$ cat src/rtl/ble_pkg.sv
// Shared constants, state encoding and whitening helpers for the BLE 1M packet transmitter.
package ble_pkg;

  localparam int unsigned PDU_LEN_MAX  = 39;
  localparam int unsigned PREAMBLE_LEN = 8;
  localparam int unsigned ACC_ADDR_LEN = 32;
  localparam int unsigned CRC_LEN      = 24;
  localparam int unsigned LEN_W        = 6;
  localparam int unsigned CNT_W        = 9;
  localparam int unsigned WHITE_W      = 7;

  localparam logic [CRC_LEN-1:0] CRC_POLY = 24'h00065B;
  localparam logic [CRC_LEN-1:0] CRC_INIT = 24'h555555;

  localparam logic [7:0] PREAMBLE_AA = 8'hAA;
  localparam logic [7:0] PREAMBLE_55 = 8'h55;

  typedef enum logic [2:0] {
    ST_IDLE,
    ST_PREAMBLE,
    ST_ACCESS,
    ST_PDU,
    ST_CRC
  } state_t;

  // Channel index bit-reversed into w[6:1], w[0] forced to 1.
  function automatic logic [WHITE_W-1:0] whiten_seed(input logic [LEN_W-1:0] ch);
    return {ch[0], ch[1], ch[2], ch[3], ch[4], ch[5], 1'b1};
  endfunction

  function automatic logic [WHITE_W-1:0] whiten_next(input logic [WHITE_W-1:0] w);
    return {w[5], w[4], w[3] ^ w[6], w[2], w[1], w[0], w[6]};
  endfunction

endpackage

$ cat src/rtl/ble_crc24.sv
// Serial CRC24 register: preset, one-bit-per-cycle update, and MSB-first shift-out.
module ble_crc24
  import ble_pkg::*;
(
  input  logic clk,
  input  logic rst,
  input  logic preset,
  input  logic bit_en,
  input  logic bit_in,
  input  logic shift_en,
  output logic msb
);

  logic [CRC_LEN-1:0] crc_q;
  logic               fb;

  assign fb  = crc_q[CRC_LEN-1] ^ bit_in;
  assign msb = crc_q[CRC_LEN-1];

  always_ff @(posedge clk) begin
    if (rst) begin
      crc_q <= '0;
    end else if (preset) begin
      crc_q <= CRC_INIT;
    end else if (bit_en) begin
      crc_q <= {crc_q[CRC_LEN-2:0], 1'b0} ^ (fb ? CRC_POLY : '0);
    end else if (shift_en) begin
      crc_q <= {crc_q[CRC_LEN-2:0], 1'b0};
    end
  end

endmodule

$ cat src/rtl/ble_packet_tx.sv
// BLE 1M uncoded packet serialiser: preamble, access address, PDU and CRC24, one bit per symbol tick.
// Define BLE_TX_WHITEN_EN to whiten PDU and CRC bits; otherwise they go out raw.
module ble_packet_tx
  import ble_pkg::*;
(
  input  logic             clk,
  input  logic             rst,
  input  logic             symbol_tick,
  input  logic             start,
  input  logic [31:0]      acc_addr,
  input  logic [LEN_W-1:0] channel,
  input  logic [LEN_W-1:0] pdu_len,
  input  logic [7:0]       pdu_data,
  input  logic             pdu_valid,
  output logic             pdu_ready,
  output logic             symbol_out,
  output logic             symbol_valid,
  output logic             busy,
  output logic             done,
  output logic             err
);

  state_t             state_q, state_d;
  logic [CNT_W-1:0]   cnt_q, cnt_d, cnt_inc, pdu_last;
  logic [LEN_W-1:0]   len_q, len_d, fetched_q, fetched_d;
  logic [31:0]        aa_q, aa_d;
  logic [7:0]         sr_q, sr_d, buf_q, buf_d, preamble;
  logic               full_q, full_d;
  logic               busy_d, valid_d, so_d, done_d, err_d, ready_d;
  logic               len_ok, byte_load, underrun, pdu_emit, crc_emit, raw_bit;
  logic               crc_preset, crc_bit_en, crc_shift, crc_msb;
  logic               wbit, seed_load, white_adv;

  assign cnt_inc  = cnt_q + CNT_W'(1);
  assign pdu_last = {len_q, 3'b000} - CNT_W'(1);
  assign preamble = aa_q[0] ? PREAMBLE_55 : PREAMBLE_AA;
  assign len_ok   = (pdu_len >= LEN_W'(2)) && (pdu_len <= LEN_W'(PDU_LEN_MAX));

  ble_crc24 u_crc (
    .clk      (clk),
    .rst      (rst),
    .preset   (crc_preset),
    .bit_en   (crc_bit_en),
    .bit_in   (raw_bit),
    .shift_en (crc_shift),
    .msb      (crc_msb)
  );

`ifdef BLE_TX_WHITEN_EN
  logic [WHITE_W-1:0] w_q, w_d;

  always_comb begin
    w_d = w_q;
    if (seed_load)      w_d = whiten_seed(channel);
    else if (white_adv) w_d = whiten_next(w_q);
  end

  always_ff @(posedge clk) begin
    if (rst) w_q <= '0;
    else     w_q <= w_d;
  end

  assign wbit = w_q[WHITE_W-1];
`else
  logic unused_white;
  assign unused_white = ^{channel, seed_load, white_adv};
  assign wbit         = 1'b0;
`endif

  // Next-state and output decode; every symbol change is qualified by symbol_tick.
  always_comb begin
    state_d    = state_q;
    cnt_d      = cnt_q;
    len_d      = len_q;
    aa_d       = aa_q;
    sr_d       = sr_q;
    buf_d      = buf_q;
    full_d     = full_q;
    fetched_d  = fetched_q;
    busy_d     = busy;
    valid_d    = symbol_valid;
    so_d       = symbol_out;
    done_d     = 1'b0;
    err_d      = 1'b0;
    seed_load  = 1'b0;
    white_adv  = 1'b0;
    crc_preset = 1'b0;
    crc_bit_en = 1'b0;
    crc_shift  = 1'b0;
    byte_load  = 1'b0;
    underrun   = 1'b0;
    pdu_emit   = 1'b0;
    crc_emit   = 1'b0;
    raw_bit    = 1'b0;

    if (pdu_valid && pdu_ready) begin
      buf_d     = pdu_data;
      full_d    = 1'b1;
      fetched_d = fetched_q + LEN_W'(1);
    end

    case (state_q)
      ST_IDLE: begin
        if (start) begin
          if (len_ok) begin
            state_d    = ST_PREAMBLE;
            len_d      = pdu_len;
            aa_d       = acc_addr;
            cnt_d      = '0;
            fetched_d  = '0;
            full_d     = 1'b0;
            busy_d     = 1'b1;
            valid_d    = 1'b0;
            so_d       = 1'b0;
            seed_load  = 1'b1;
            crc_preset = 1'b1;
          end else begin
            err_d = 1'b1;
          end
        end
      end
      ST_PREAMBLE: begin
        if (symbol_tick) begin
          if (!symbol_valid) begin
            valid_d = 1'b1;
            so_d    = preamble[0];
            cnt_d   = '0;
          end else if (cnt_q == CNT_W'(PREAMBLE_LEN - 1)) begin
            state_d = ST_ACCESS;
            cnt_d   = '0;
            so_d    = aa_q[0];
          end else begin
            cnt_d = cnt_inc;
            so_d  = preamble[cnt_inc[2:0]];
          end
        end
      end
      ST_ACCESS: begin
        if (symbol_tick) begin
          if (cnt_q == CNT_W'(ACC_ADDR_LEN - 1)) begin
            if (full_q) begin
              state_d   = ST_PDU;
              cnt_d     = '0;
              byte_load = 1'b1;
            end else begin
              underrun = 1'b1;
            end
          end else begin
            cnt_d = cnt_inc;
            so_d  = aa_q[cnt_inc[4:0]];
          end
        end
      end
      ST_PDU: begin
        if (symbol_tick) begin
          if (cnt_q == pdu_last) begin
            state_d  = ST_CRC;
            cnt_d    = '0;
            crc_emit = 1'b1;
          end else if (cnt_q[2:0] == 3'd7) begin
            if (full_q) begin
              cnt_d     = cnt_inc;
              byte_load = 1'b1;
            end else begin
              underrun = 1'b1;
            end
          end else begin
            cnt_d    = cnt_inc;
            pdu_emit = 1'b1;
            raw_bit  = sr_q[0];
            sr_d     = {1'b0, sr_q[7:1]};
          end
        end
      end
      ST_CRC: begin
        if (symbol_tick) begin
          if (cnt_q == CNT_W'(CRC_LEN - 1)) begin
            state_d = ST_IDLE;
            cnt_d   = '0;
            valid_d = 1'b0;
            busy_d  = 1'b0;
            so_d    = 1'b0;
            done_d  = 1'b1;
          end else begin
            cnt_d    = cnt_inc;
            crc_emit = 1'b1;
          end
        end
      end
      default: state_d = ST_IDLE;
    endcase

    // Byte boundary: buffered byte becomes the shift register, its bit 0 goes out now.
    if (byte_load) begin
      pdu_emit = 1'b1;
      raw_bit  = buf_q[0];
      sr_d     = {1'b0, buf_q[7:1]};
      full_d   = 1'b0;
    end
    if (underrun) begin
      state_d = ST_IDLE;
      cnt_d   = '0;
      valid_d = 1'b0;
      busy_d  = 1'b0;
      so_d    = 1'b0;
      full_d  = 1'b0;
      err_d   = 1'b1;
    end
    if (pdu_emit) begin
      so_d       = raw_bit ^ wbit;
      crc_bit_en = 1'b1;
      white_adv  = 1'b1;
    end
    if (crc_emit) begin
      so_d      = crc_msb ^ wbit;
      crc_shift = 1'b1;
      white_adv = 1'b1;
    end

    ready_d = busy_d && !full_d && (fetched_d < len_d);
  end

  always_ff @(posedge clk) begin
    if (rst) begin
      state_q      <= ST_IDLE;
      cnt_q        <= '0;
      len_q        <= '0;
      aa_q         <= '0;
      sr_q         <= '0;
      buf_q        <= '0;
      full_q       <= 1'b0;
      fetched_q    <= '0;
      busy         <= 1'b0;
      symbol_valid <= 1'b0;
      symbol_out   <= 1'b0;
      done         <= 1'b0;
      err          <= 1'b0;
      pdu_ready    <= 1'b0;
    end else begin
      state_q      <= state_d;
      cnt_q        <= cnt_d;
      len_q        <= len_d;
      aa_q         <= aa_d;
      sr_q         <= sr_d;
      buf_q        <= buf_d;
      full_q       <= full_d;
      fetched_q    <= fetched_d;
      busy         <= busy_d;
      symbol_valid <= valid_d;
      symbol_out   <= so_d;
      done         <= done_d;
      err          <= err_d;
      pdu_ready    <= ready_d;
    end
  end

endmodule

$ cat config.mk
export PLATFORM = asap7
export DESIGN_NAME = ble_packet_tx
export DESIGN_NICKNAME = d
export VERILOG_FILES = /design/src/rtl/ble_pkg.sv /design/src/rtl/ble_crc24.sv /design/src/rtl/ble_packet_tx.sv
export SDC_FILE = /design/constraint.sdc
export NUM_CORES = 1
export LEC_CHECK = 0
export ABC_CLOCK_PERIOD_IN_PS = 770
export BUFFER_PORTS_ARGS = -buffer_cell BUFx2_ASAP7_75t_R
export CAP_MARGIN = 20
export CORE_MARGIN = 2
export CORE_UTILIZATION = 45
export CORNER = WC
export CTS_CLUSTER_DIAMETER = 30
export CTS_CLUSTER_SIZE = 16
export DETAILED_ROUTE_END_ITERATION = 16
export MAX_ROUTING_LAYER = M5
export PLACE_DENSITY = 0.73
export SYNTH_ARGS = -nofsm -noshare
export SYNTH_HDL_FRONTEND = slang
export SYNTH_HIERARCHICAL = 1
export SYNTH_MINIMUM_KEEP_SIZE = 0
export SYNTH_SLANG_ARGS = --single-unit
$ cat constraint.sdc
# times in ps, capacitances in fF
create_clock -name clk -period 770 [get_ports clk]
set_input_delay 77 -clock clk [delete_from_list [all_inputs] [get_ports clk]]
set_output_delay 77 -clock clk [all_outputs]
set_load 5 [all_outputs]
==> flow_summary.yaml, run 1 <==
setup_path:
  path_class: "reg -> reg"
  crit_family: "simple AND/OR/NAND/NOR gates"
  slowest_stage: "DFFHQNx1"
  crit_chain: "AND4x1 -> XNOR2x2 -> OA211x2 -> OR4x2 -> OAI22x1 -> AND2x2 -> NOR2x2 -> AO32x1 -> OA21x2"
  cp.arrival_ps: 798
  critPathRequiredTime_ps: 868
  rrSetupSlack_ps: 70
  r2r_start: "len_q[3]"
  cp-start-kind: "flip-flop"
  crit_buf_inv: 0
  critPathMaxStageDelay_ps: 127
  end_kind: "flip-flop"
  worstPathMaxFanout: 39
  reg2regPathDepth: 9
  r2r_end: "u_crc/crc_q[3]"
clock_network:
  cts.sinks: 102
  cts_buffers: 9
  cts_hold_buf: 0
  clk_latency_ps: 99
  cts-resized-gates: 0
  cts_tree: "built"
  cts_setup_buffers: 0
  root_buffer: "BUFx4"
  htree_levels: 3
  clk_pin_slew_ps: 50
  cts_buffer_depth: 2
logic_synthesis:
  ys.flop_type: "DFFHQNx1"
  synth-seq-area-share: 0.345
  syn_area_um2: 86.2
  synth_warnings: 33
  async_flop_share: 0
  ys_ff_latch: 102
  ys_types: 43
  syn_nets: 740
  syn_avg_cell_area_um2: 0.126
  synthesis.instances: 683
floorplanning:
  die-height_um: 17.8
  num_io_pins: 63
  fp.dieW_um: 17.8
  die_area_um2: 318
  coreArea_um2: 186
  fp-row-count: 50
  initial_core_util: 0.463
routing:
  post_drt_wl_per_cell_um: 2.05
  drt_wl_total_um: 1560
  first_pass_iters: 4
  drc: 0
  drtIter0Drc: 275
  viasPerCell: 7.53
  postRouteAntennaNets: 0
  num_vias: 5745
timing:
  finalHoldViolations: 0
  finalSetupViolations: 0
  clock-skew-final_ps: 8.27
  max_freq_ghz: 1.43
  relSlewSlack: 0.187
  post-route-period-util: 0.909
  setup_tns_ps: 0
  worst_pin_slew_ps: 260
  period_minus_slack_ps: 700
  worst_slack_ps: 70.2
  hold_ws_ps: 17.5
  rsz0062_at_grt: "no"
  report.final.slew_viol_count: 0
power:
  ir_drop_uv: 1400
  pwr_density_cell_nw_per_um2: 4960
  leakage_nw: 1070
status:
  status: "finished clean"
placement:
  dpl.hpwl_um: 1130
  gp_congestion: 0.618
  postPlaceCellArea_um2: 84.9
  io_buffers: 56
  dp_slack_ps: 88.0
grt:
  grt_pass1_wl_um: 2500
  grt_max_degree: 74
  overflow: 0
  grt_pass1_vias: 5361
  track_usage: 0.0761
finish:
  drive_gt1_frac: 0.377
  area_delta_synth_final_pct: 1.27
  fin_area_um2: 87.2
  nNetsFinal: 715
  antenna_cells: 0
  post-route-util: 0.469
worst_hold_path:
  min_to: "done"
  min_path_cells: 2
  min_path_type: "in -> reg"
  min_from: "symbol_tick"
job:
  maxCapViolCount: 0
-- logic make-up (layout without fill, tap and decap cells) --
logic type / after synthesis / in the layout / share of synthesized area
buffers and inverters: 160 / 140 / 0.134
adders and majority gates: 1 / 1 / 0.00152
xor gates and xnor gates: 14 / 14 / 0.0266
and+or+nand+nor: 211 / 211 / 0.229
AOI/OAI and AO/OA: 195 / 195 / 0.263
DFF: 102 / 102 / 0.345
-- sequential cells by signal (all words and copies together), names as in the netlist --
name and cells:
aa_q 32, u_crc/crc_q 24, cnt_q 9, buf_q 8, sr_q 7, fetched_q 6, len_q 6, state_q 3
busy 1, done 1, err 1, full_q 1, pdu_ready 1, symbol_out 1, symbol_valid 1
-- worst max-delay path by stage --
stage | startpoint | to | slack [ps] | depth (start not counted)
2_1_floorplan | cnt_q[8] | u_crc/crc_q[3] | 158 | 11
3_3_place_gp | cnt_q[8] | u_crc/crc_q[9] | 100 | 9
3_5_place_dp | len_q[3] | u_crc/crc_q[9] | 88 | 9
4_1_cts | len_q[3] | u_crc/crc_q[9] | 78 | 9
5_1_grt | len_q[3] | u_crc/crc_q[9] | 57 | 9
6_report | len_q[3] | u_crc/crc_q[3] | 70 | 9
-- routing by layer --
layer  global-route usage  routed length, um
M2                  0.125                594
M3                  0.115                754
M4                 0.0170                119
M5                 0.0285                 96
M6                      -                  0
M7                      -                  0
-- layout by cell type (no fill, tap or decap), drive strengths merged, types with 4 or more instances in the layout --
master    n
AND2     25
AND3     21
AND4      9
AO21     32
AO221     7
AO32     16
AOI21    12
AOI211   10
BUF      75
DFFHQN  102
INV      63
NAND2    69
NAND3     6
NOR2     24
OA21     33
OA211    67
OA22      4
OAI22     4
OR2      20
OR3      18
OR4      12
XNOR2    10
XOR2      4
-- power by group --
| group | switching, W | leakage, nW | total, W | internal (W) |
|---|---|---|---|---|
| registers | 0.0000178 | 269 | 0.000179 | 0.000161 |
| clock network | 0.0000449 | 35.7 | 0.0000767 | 0.0000318 |
| logic | 0.0000904 | 764 | 0.000177 | 0.0000856 |
| total | 0.000153 | 1070 | 0.000433 | 0.000279 |
-- Yosys cell counts (2+ instances only) --
cell type  instances  area, um2
DFFHQNx1         102       29.7
OA22x2             4      0.583
NOR2x1            22       1.92
XNOR2x2            7       1.12
BUFx3              7      0.612
AOI21x1           12       1.40
AO32x1            16       1.87
XOR2x2             4      0.642
BUFx6f            14       2.04
OR3x1             18       1.57
OR5x1              2      0.233
NOR2x2             2      0.292
BUFx12f            2      0.525
AND5x1             3      0.350
AND2x2            24       2.10
AOI211x1          10       1.75
AND4x1             8      0.816
NOR3x1             2      0.321
AO22x1             3      0.394
AO21x1            32       2.80
AOI221x1           2      0.408
XNOR2x1            3      0.525
OR4x1             11       1.12
OA21x2            33       3.37
OAI21x1            3      0.350
BUFx4f             3      0.350
NAND3x1            6      0.962
AO221x1            7       1.02
OAI22x1            4      0.583
OA211x2           67       7.81
INVx1             59       2.58
OR2x2             20       1.75
BUFx2             74       5.39
AND3x1            20       1.75
NAND2x1           69       6.04
-- per-stage QoR --
step / total power [W] / cells
floorplan: 0.000367 / 683
global placement: 0.000356 / 747
detailed placement: 0.000360 / 747
CTS: 0.000433 / 763
global route: 0.000448 / 763
finish: 0.000433 / 763
-- cell type report --
cell class	count	area (um2)
Clock buffer	11	1.43
Clock inverter	5	0.948
Multi-Input combinational cell	421	44.8
Fill cell	910	98.6
Inverter	60	2.67
Sequential cell	102	29.7
Timing Repair Buffer	64	4.71
Tap cell	100	2.92
No activity file was read; power rests on OpenSTA's default activity.
==> run 2: changes to the inputs <==
- BUFFER_PORTS_ARGS: -buffer_cell BUFx2_ASAP7_75t_R -> -buffer_cell BUFx4_ASAP7_75t_R
- HOLD_SLACK_MARGIN: unset -> 10.0
- RECOVER_POWER: unset -> 50
==> run 2 against run 1 <==
The run now ends with slew limit unresolved. Die area stayed put. Worst setup slack gained 8.5 ps. Sequential share of layout area is 0.64 points lower. Register-to-register slack improved by 8 ps. First-iteration DRC count up 1.5%. Highest routed layer unchanged.
==> flow_summary.yaml, run 2 (synthesis gave the netlist of run 1 again) <==
finish:
  nNetsFinal: 715
  largest_register: "aa_q"
  reg_top3: "aa_q (32), u_crc/crc_q (24), cnt_q (9)"
  fill_cells: 912
  post-route-util: 0.478
  area_delta_synth_final_pct: 3.22
  final_common_cell: "DFFHQNx1"
  drive_gt1_frac: 0.376
  antenna_cells: 0
  largest_reg_flops: 32
  final_cell_mix: "102 x DFFHQNx1, 69 x NAND2x1, 67 x OA211x2"
floorplanning:
  initial_core_util: 0.463
  coreArea_um2: 186
  die-height_um: 17.8
  fp.dieW_um: 17.8
  num_io_pins: 63
  fp-row-count: 50
  die_area_um2: 318
timing:
  report.final.slew_viol_count: 74
  max_freq_ghz: 1.45
  post-route-period-util: 0.898
  finalHoldViolations: 0
  relSlewSlack: -0.451
  rsz0062_at_grt: "no"
  clock-skew-final_ps: 7.19
  worst_pin_slew_ps: 464
  period_minus_slack_ps: 691
  setup_tns_ps: 0
  finalSetupViolations: 0
power:
  pwr_density_cell_nw_per_um2: 5010
  clkPwrFrac: 0.189
  leakage_nw: 1120
  p_comb_frac: 0.408
  seqPwrFrac: 0.403
  swShare: 0.334
  p_switching_w: 0.000149
  ir_drop_uv: 1660
  p_int_w: 0.000295
grt:
  grt_max_degree: 74
  grt_pass1_vias: 5437
  overflow: 0
  track_usage: 0.0768
  grt_pass1_wl_um: 2550
clock_network:
  cts_tree: "built"
  cts.sinks: 102
  htree_levels: 3
  cts_buffer_depth: 2
  clk_pin_slew_ps: 44
  cts_buffers: 9
  cts-resized-gates: 0
  root_buffer: "BUFx4"
  cts_hold_buf: 0
  cts_setup_buffers: 0
  clk_latency_ps: 97
setup_path:
  cp.arrival_ps: 789
  end_kind: "flip-flop"
  cp-start-kind: "flip-flop"
  critPathMaxStageDelay_ps: 125
  worstPathMaxFanout: 39
  critPathRequiredTime_ps: 867
  crit_chain: "AND4x1 -> XNOR2x2 -> OA211x2 -> OR4x2 -> OAI22x1 -> AND2x2 -> NOR2x2 -> AO32x1 -> OA21x2"
  slowest_stage: "DFFHQNx1"
  path_class: "reg -> reg"
job:
  maxCapViolCount: 0
placement:
  gp_congestion: 0.629
  io_buffers: 56
  dpl.hpwl_um: 1130
status:
  violations: "slew limit"
  status: "finished with violations"
routing:
  num_vias: 5681
  wl_m4_um: 123
  first_pass_iters: 4
  viasPerCell: 7.46
  postRouteAntennaNets: 0
  m2_length_um: 593
  dr_wl_m3_um: 758
  drc: 0
  drtIter0Drc: 279
  post_drt_wl_per_cell_um: 2.06
  drt_wl_total_um: 1570
worst_hold_path:
  min_path_type: "in -> reg"
[run 2: changes by cell type in the layout (fill, tap and decap cells not counted)]
cell	before	now
BUFx24	1	2
BUFx5	1	0
BUFx4	9	65
CKINVDCx8	1	0
BUFx2	64	9
BUFx10	0	1
INVx3	1	2
INVx5	3	0
[run 2: per-layer routing]
layer | track usage | up-vias | part of all wire
M1 | - | 2280 | -
M2 | 0.129 | 3047 | 0.38
M3 | 0.113 | 290 | 0.48
M4 | 0.0183 | 64 | 0.078
M5 | 0.0286 | 0 | 0.062
M6 | - | 0 | 0
M7 | - | - | 0
[run 2: final timing paths]
check	startpoint	to	slack, ps	cells past startpoint
max	len_q[3]	u_crc/crc_q[9]	79	9
min	symbol_tick	done	28	2
max reg2reg	len_q[3]	u_crc/crc_q[9]	79	9
min reg2reg	symbol_out	symbol_out	94	1
[run 2: area by class of cell]
class | instances | area (um2) | share of cell area
Inverter | 60 | 2.67 | 0.0300
Sequential cell | 102 | 29.7 | 0.334
Clock buffer | 13 | 2.07 | 0.0233
Clock inverter | 2 | 0.394 | 0.00443
Multi-Input combinational cell | 421 | 44.8 | 0.504
Timing Repair Buffer | 64 | 6.30 | 0.0708
Tap cell | 100 | 2.92 | 0.0328
[run 2: stage by stage]
| step | cells | hold slack, ps | total power, W | worst slack, ps | cell area, um2 |
|---|---|---|---|---|---|
| after floorplan | 683 | 85.9 | 0.000367 | 158 | 86.2 |
| after global placement | 747 | 95.3 | 0.000360 | 98.8 | 86.5 |
| after detailed placement | 747 | 94.5 | 0.000362 | 92.6 | 86.5 |
| after CTS | 762 | 22.5 | 0.000443 | 86.4 | 89.0 |
| after global routing | 762 | 17.7 | 0.000460 | 64.5 | 88.9 |
| final | 762 | 28.2 | 0.000445 | 78.7 | 88.9 |
[run 2: power groups by stage]
stage	clock network [W]	logic (W)	registers, W
after global placement	0	0.000175	0.000185
after CTS	0.0000851	0.000178	0.000179
final	0.0000843	0.000181	0.000179
after global routing	0.0000884	0.000191	0.000181
after detailed placement	0	0.000177	0.000185
after floorplan	0	0.000187	0.000180
[run 2: critical path: cells and delay by family (launching register included)]
| kind | cells | cell delay, ps |
|---|---|---|
| flip-flops | 1 | 125 |
| AND/OR/NAND/NOR | 4 | 302 |
| AO/OA/AOI/OAI | 4 | 197 |
| XOR/XNOR | 1 | 57 |
==> run 3: changes to the inputs <==
- ABC_CLOCK_PERIOD_IN_PS: 770 -> 660
- GPL_TIMING_DRIVEN: unset -> 0
- clock period: 770 -> 660 ps (I/O delays scaled with it)
==> run 3 against run 2 <==
The flow now finishes without violations. Combinational power grew 40%. Highest routed layer unchanged. Sequential power is 15% higher. Flip-flop and latch count unchanged. Global-route usage increased by 1.0 points. Clock skew rose by 0.66 ps. Register-to-register slack worse by 62 ps. Routed wire length is 12% higher. Critical path type unchanged. Cell area grew 10%. Core utilization is 4.8 points higher. Non-clock buffer count up 102. Worst hold slack improved by 4.8 ps. Count of clock-buffer cells in the layout is 1 lower.
==> flow_summary.yaml, run 3 (synthesis gave the netlist of run 1 again) <==
power:
  ir_drop_uv: 1850
  pwr_density_cell_nw_per_um2: 5640
  leakage_nw: 1360
placement:
  dp.cells: 837
  io_buffers: 54
  dpl.hpwl_um: 1330
  dp_slack_ps: 1.95
  gp_congestion: 0.615
timing:
  finalSetupViolations: 0
  worst_pin_slew_ps: 149
  max_freq_ghz: 1.56
  relSlewSlack: 0.536
  clock-skew-final_ps: 7.85
  setup_tns_ps: 0
  post-route-period-util: 0.974
  worst_slack_ps: 16.9
  period_minus_slack_ps: 643
  finalHoldViolations: 0
  report.final.slew_viol_count: 0
  rsz0062_at_grt: "no"
  hold_ws_ps: 32.9
clock_network:
  cts_tree: "built"
  clk_latency_ps: 101
  clk_pin_slew_ps: 46
  cts.sinks: 102
  root_buffer: "BUFx4"
  cts_buffers: 9
  htree_levels: 3
  cts_buffer_depth: 2
routing:
  dr_wl_m3_um: 868
  m2_length_um: 665
  wl_m4_um: 152
  drc: 0
  first_pass_iters: 4
  drtIter0Drc: 191
  viasPerCell: 7.20
  drt_wl_total_um: 1770
  postRouteAntennaNets: 0
  post_drt_wl_per_cell_um: 2.04
  num_vias: 6228
floorplanning:
  fp.dieW_um: 17.8
  num_io_pins: 63
  coreArea_um2: 186
  die-height_um: 17.8
  die_area_um2: 318
  fp-row-count: 50
  initial_core_util: 0.463
setup_path:
  path_class: "reg -> reg"
  critPathRequiredTime_ps: 739
  end_kind: "flip-flop"
  worstPathMaxFanout: 10
  cp-start-kind: "flip-flop"
  cp.arrival_ps: 722
grt:
  grt_pass1_vias: 5875
  grt_pass1_wl_um: 2810
  overflow: 0
  grt_max_degree: 18
  track_usage: 0.0867
finish:
  final_cell_mix: "102 x DFFHQNx1, 86 x BUFx2, 68 x NAND2x1"
  drive_gt1_frac: 0.460
  largest_reg_flops: 32
  area_delta_synth_final_pct: 13.6
  nNetsFinal: 817
  antenna_cells: 0
  reg_top3: "aa_q (32), u_crc/crc_q (24), cnt_q (9)"
  final_common_cell: "DFFHQNx1"
  fin_cells: 865
  largest_register: "aa_q"
status:
  status: "finished clean"
job:
  maxCapViolCount: 0
worst_hold_path:
  min_path_type: "in -> reg"
## run 3: changes by cell type in the layout (fill, tap and decap cells not counted), moves of 2 or more
cell / change
BUFx2: +77
BUFx4: -2
BUFx6f: +16
BUFx12f: +2
BUFx4f: +2
BUFx3: +7
## run 3: power breakdown
part           internal (W)  switching, W  leakage (nW)
sequential         0.000188     0.0000172           269
combinational      0.000132      0.000121          1050
clock             0.0000415     0.0000510          37.5
total              0.000362      0.000189          1360
## run 3: metrics by stage
| stage | util | cell area, um2 | power [W] |
|---|---|---|---|
| 2_1_floorplan | - | 86.2 | 0.000427 |
| 3_3_place_gp | 0.509 | 94.6 | 0.000460 |
| 3_5_place_dp | 0.509 | 94.6 | 0.000463 |
| 4_1_cts | 0.524 | 97.5 | 0.000552 |
| 5_1_grt | 0.526 | 97.9 | 0.000570 |
| 6_report | 0.526 | 97.9 | 0.000552 |
## run 3: cell type report
| type | count | area (um2) |
|---|---|---|
| Buffer | 100 | 8.95 |
| Clock buffer | 12 | 1.68 |
| Clock inverter | 4 | 0.612 |
| Fill cell | 905 | 88.0 |
| Inverter | 60 | 2.67 |
| Multi-Input combinational cell | 421 | 44.9 |
| Sequential cell | 102 | 29.7 |
| Tap cell | 100 | 2.92 |
| Timing Repair Buffer | 66 | 6.42 |
## run 3: per-layer routing
layer,GRT usage,part of all wire,vias to the layer above
M7,-,0,-
M6,-,0,0
M5,0.0273,0.046,0
M4,0.0213,0.086,56
M3,0.134,0.49,315
M2,0.141,0.38,3373
M1,-,-,2484
## run 3: worst max-delay path: stages (launching register included)
cell and delay, ps:
DFFHQNx1 111, XNOR2x1 48, OR5x1 73, OA211x2 63, OR4x2 79, OAI22x1 25, AND2x2 36, BUFx6f 31
NOR2x2 23, BUFx12f 38, BUFx12f 30, AOI211x1 22, OA21x2 37
## run 3: final timing paths
kind | from | end | slack (ps) | cells past startpoint
max reg2reg | cnt_q[8] | u_crc/crc_q[1] | 17 | 12
min | pdu_len[5] | len_q[5] | 33 | 4
max | cnt_q[8] | u_crc/crc_q[1] | 17 | 12
min reg2reg | symbol_out | symbol_out | 93 | 1
## run 3: repair_timing
item                                    4_1_cts  5_1_grt
hold buffers                                  3        0
gates cloned                                  0        1
resized for setup                             1        4
pin swaps                                     0        0
endpoints found under the setup margin        4        7
endpoints found under the hold margin        13        0
setup buffers                                 5        3
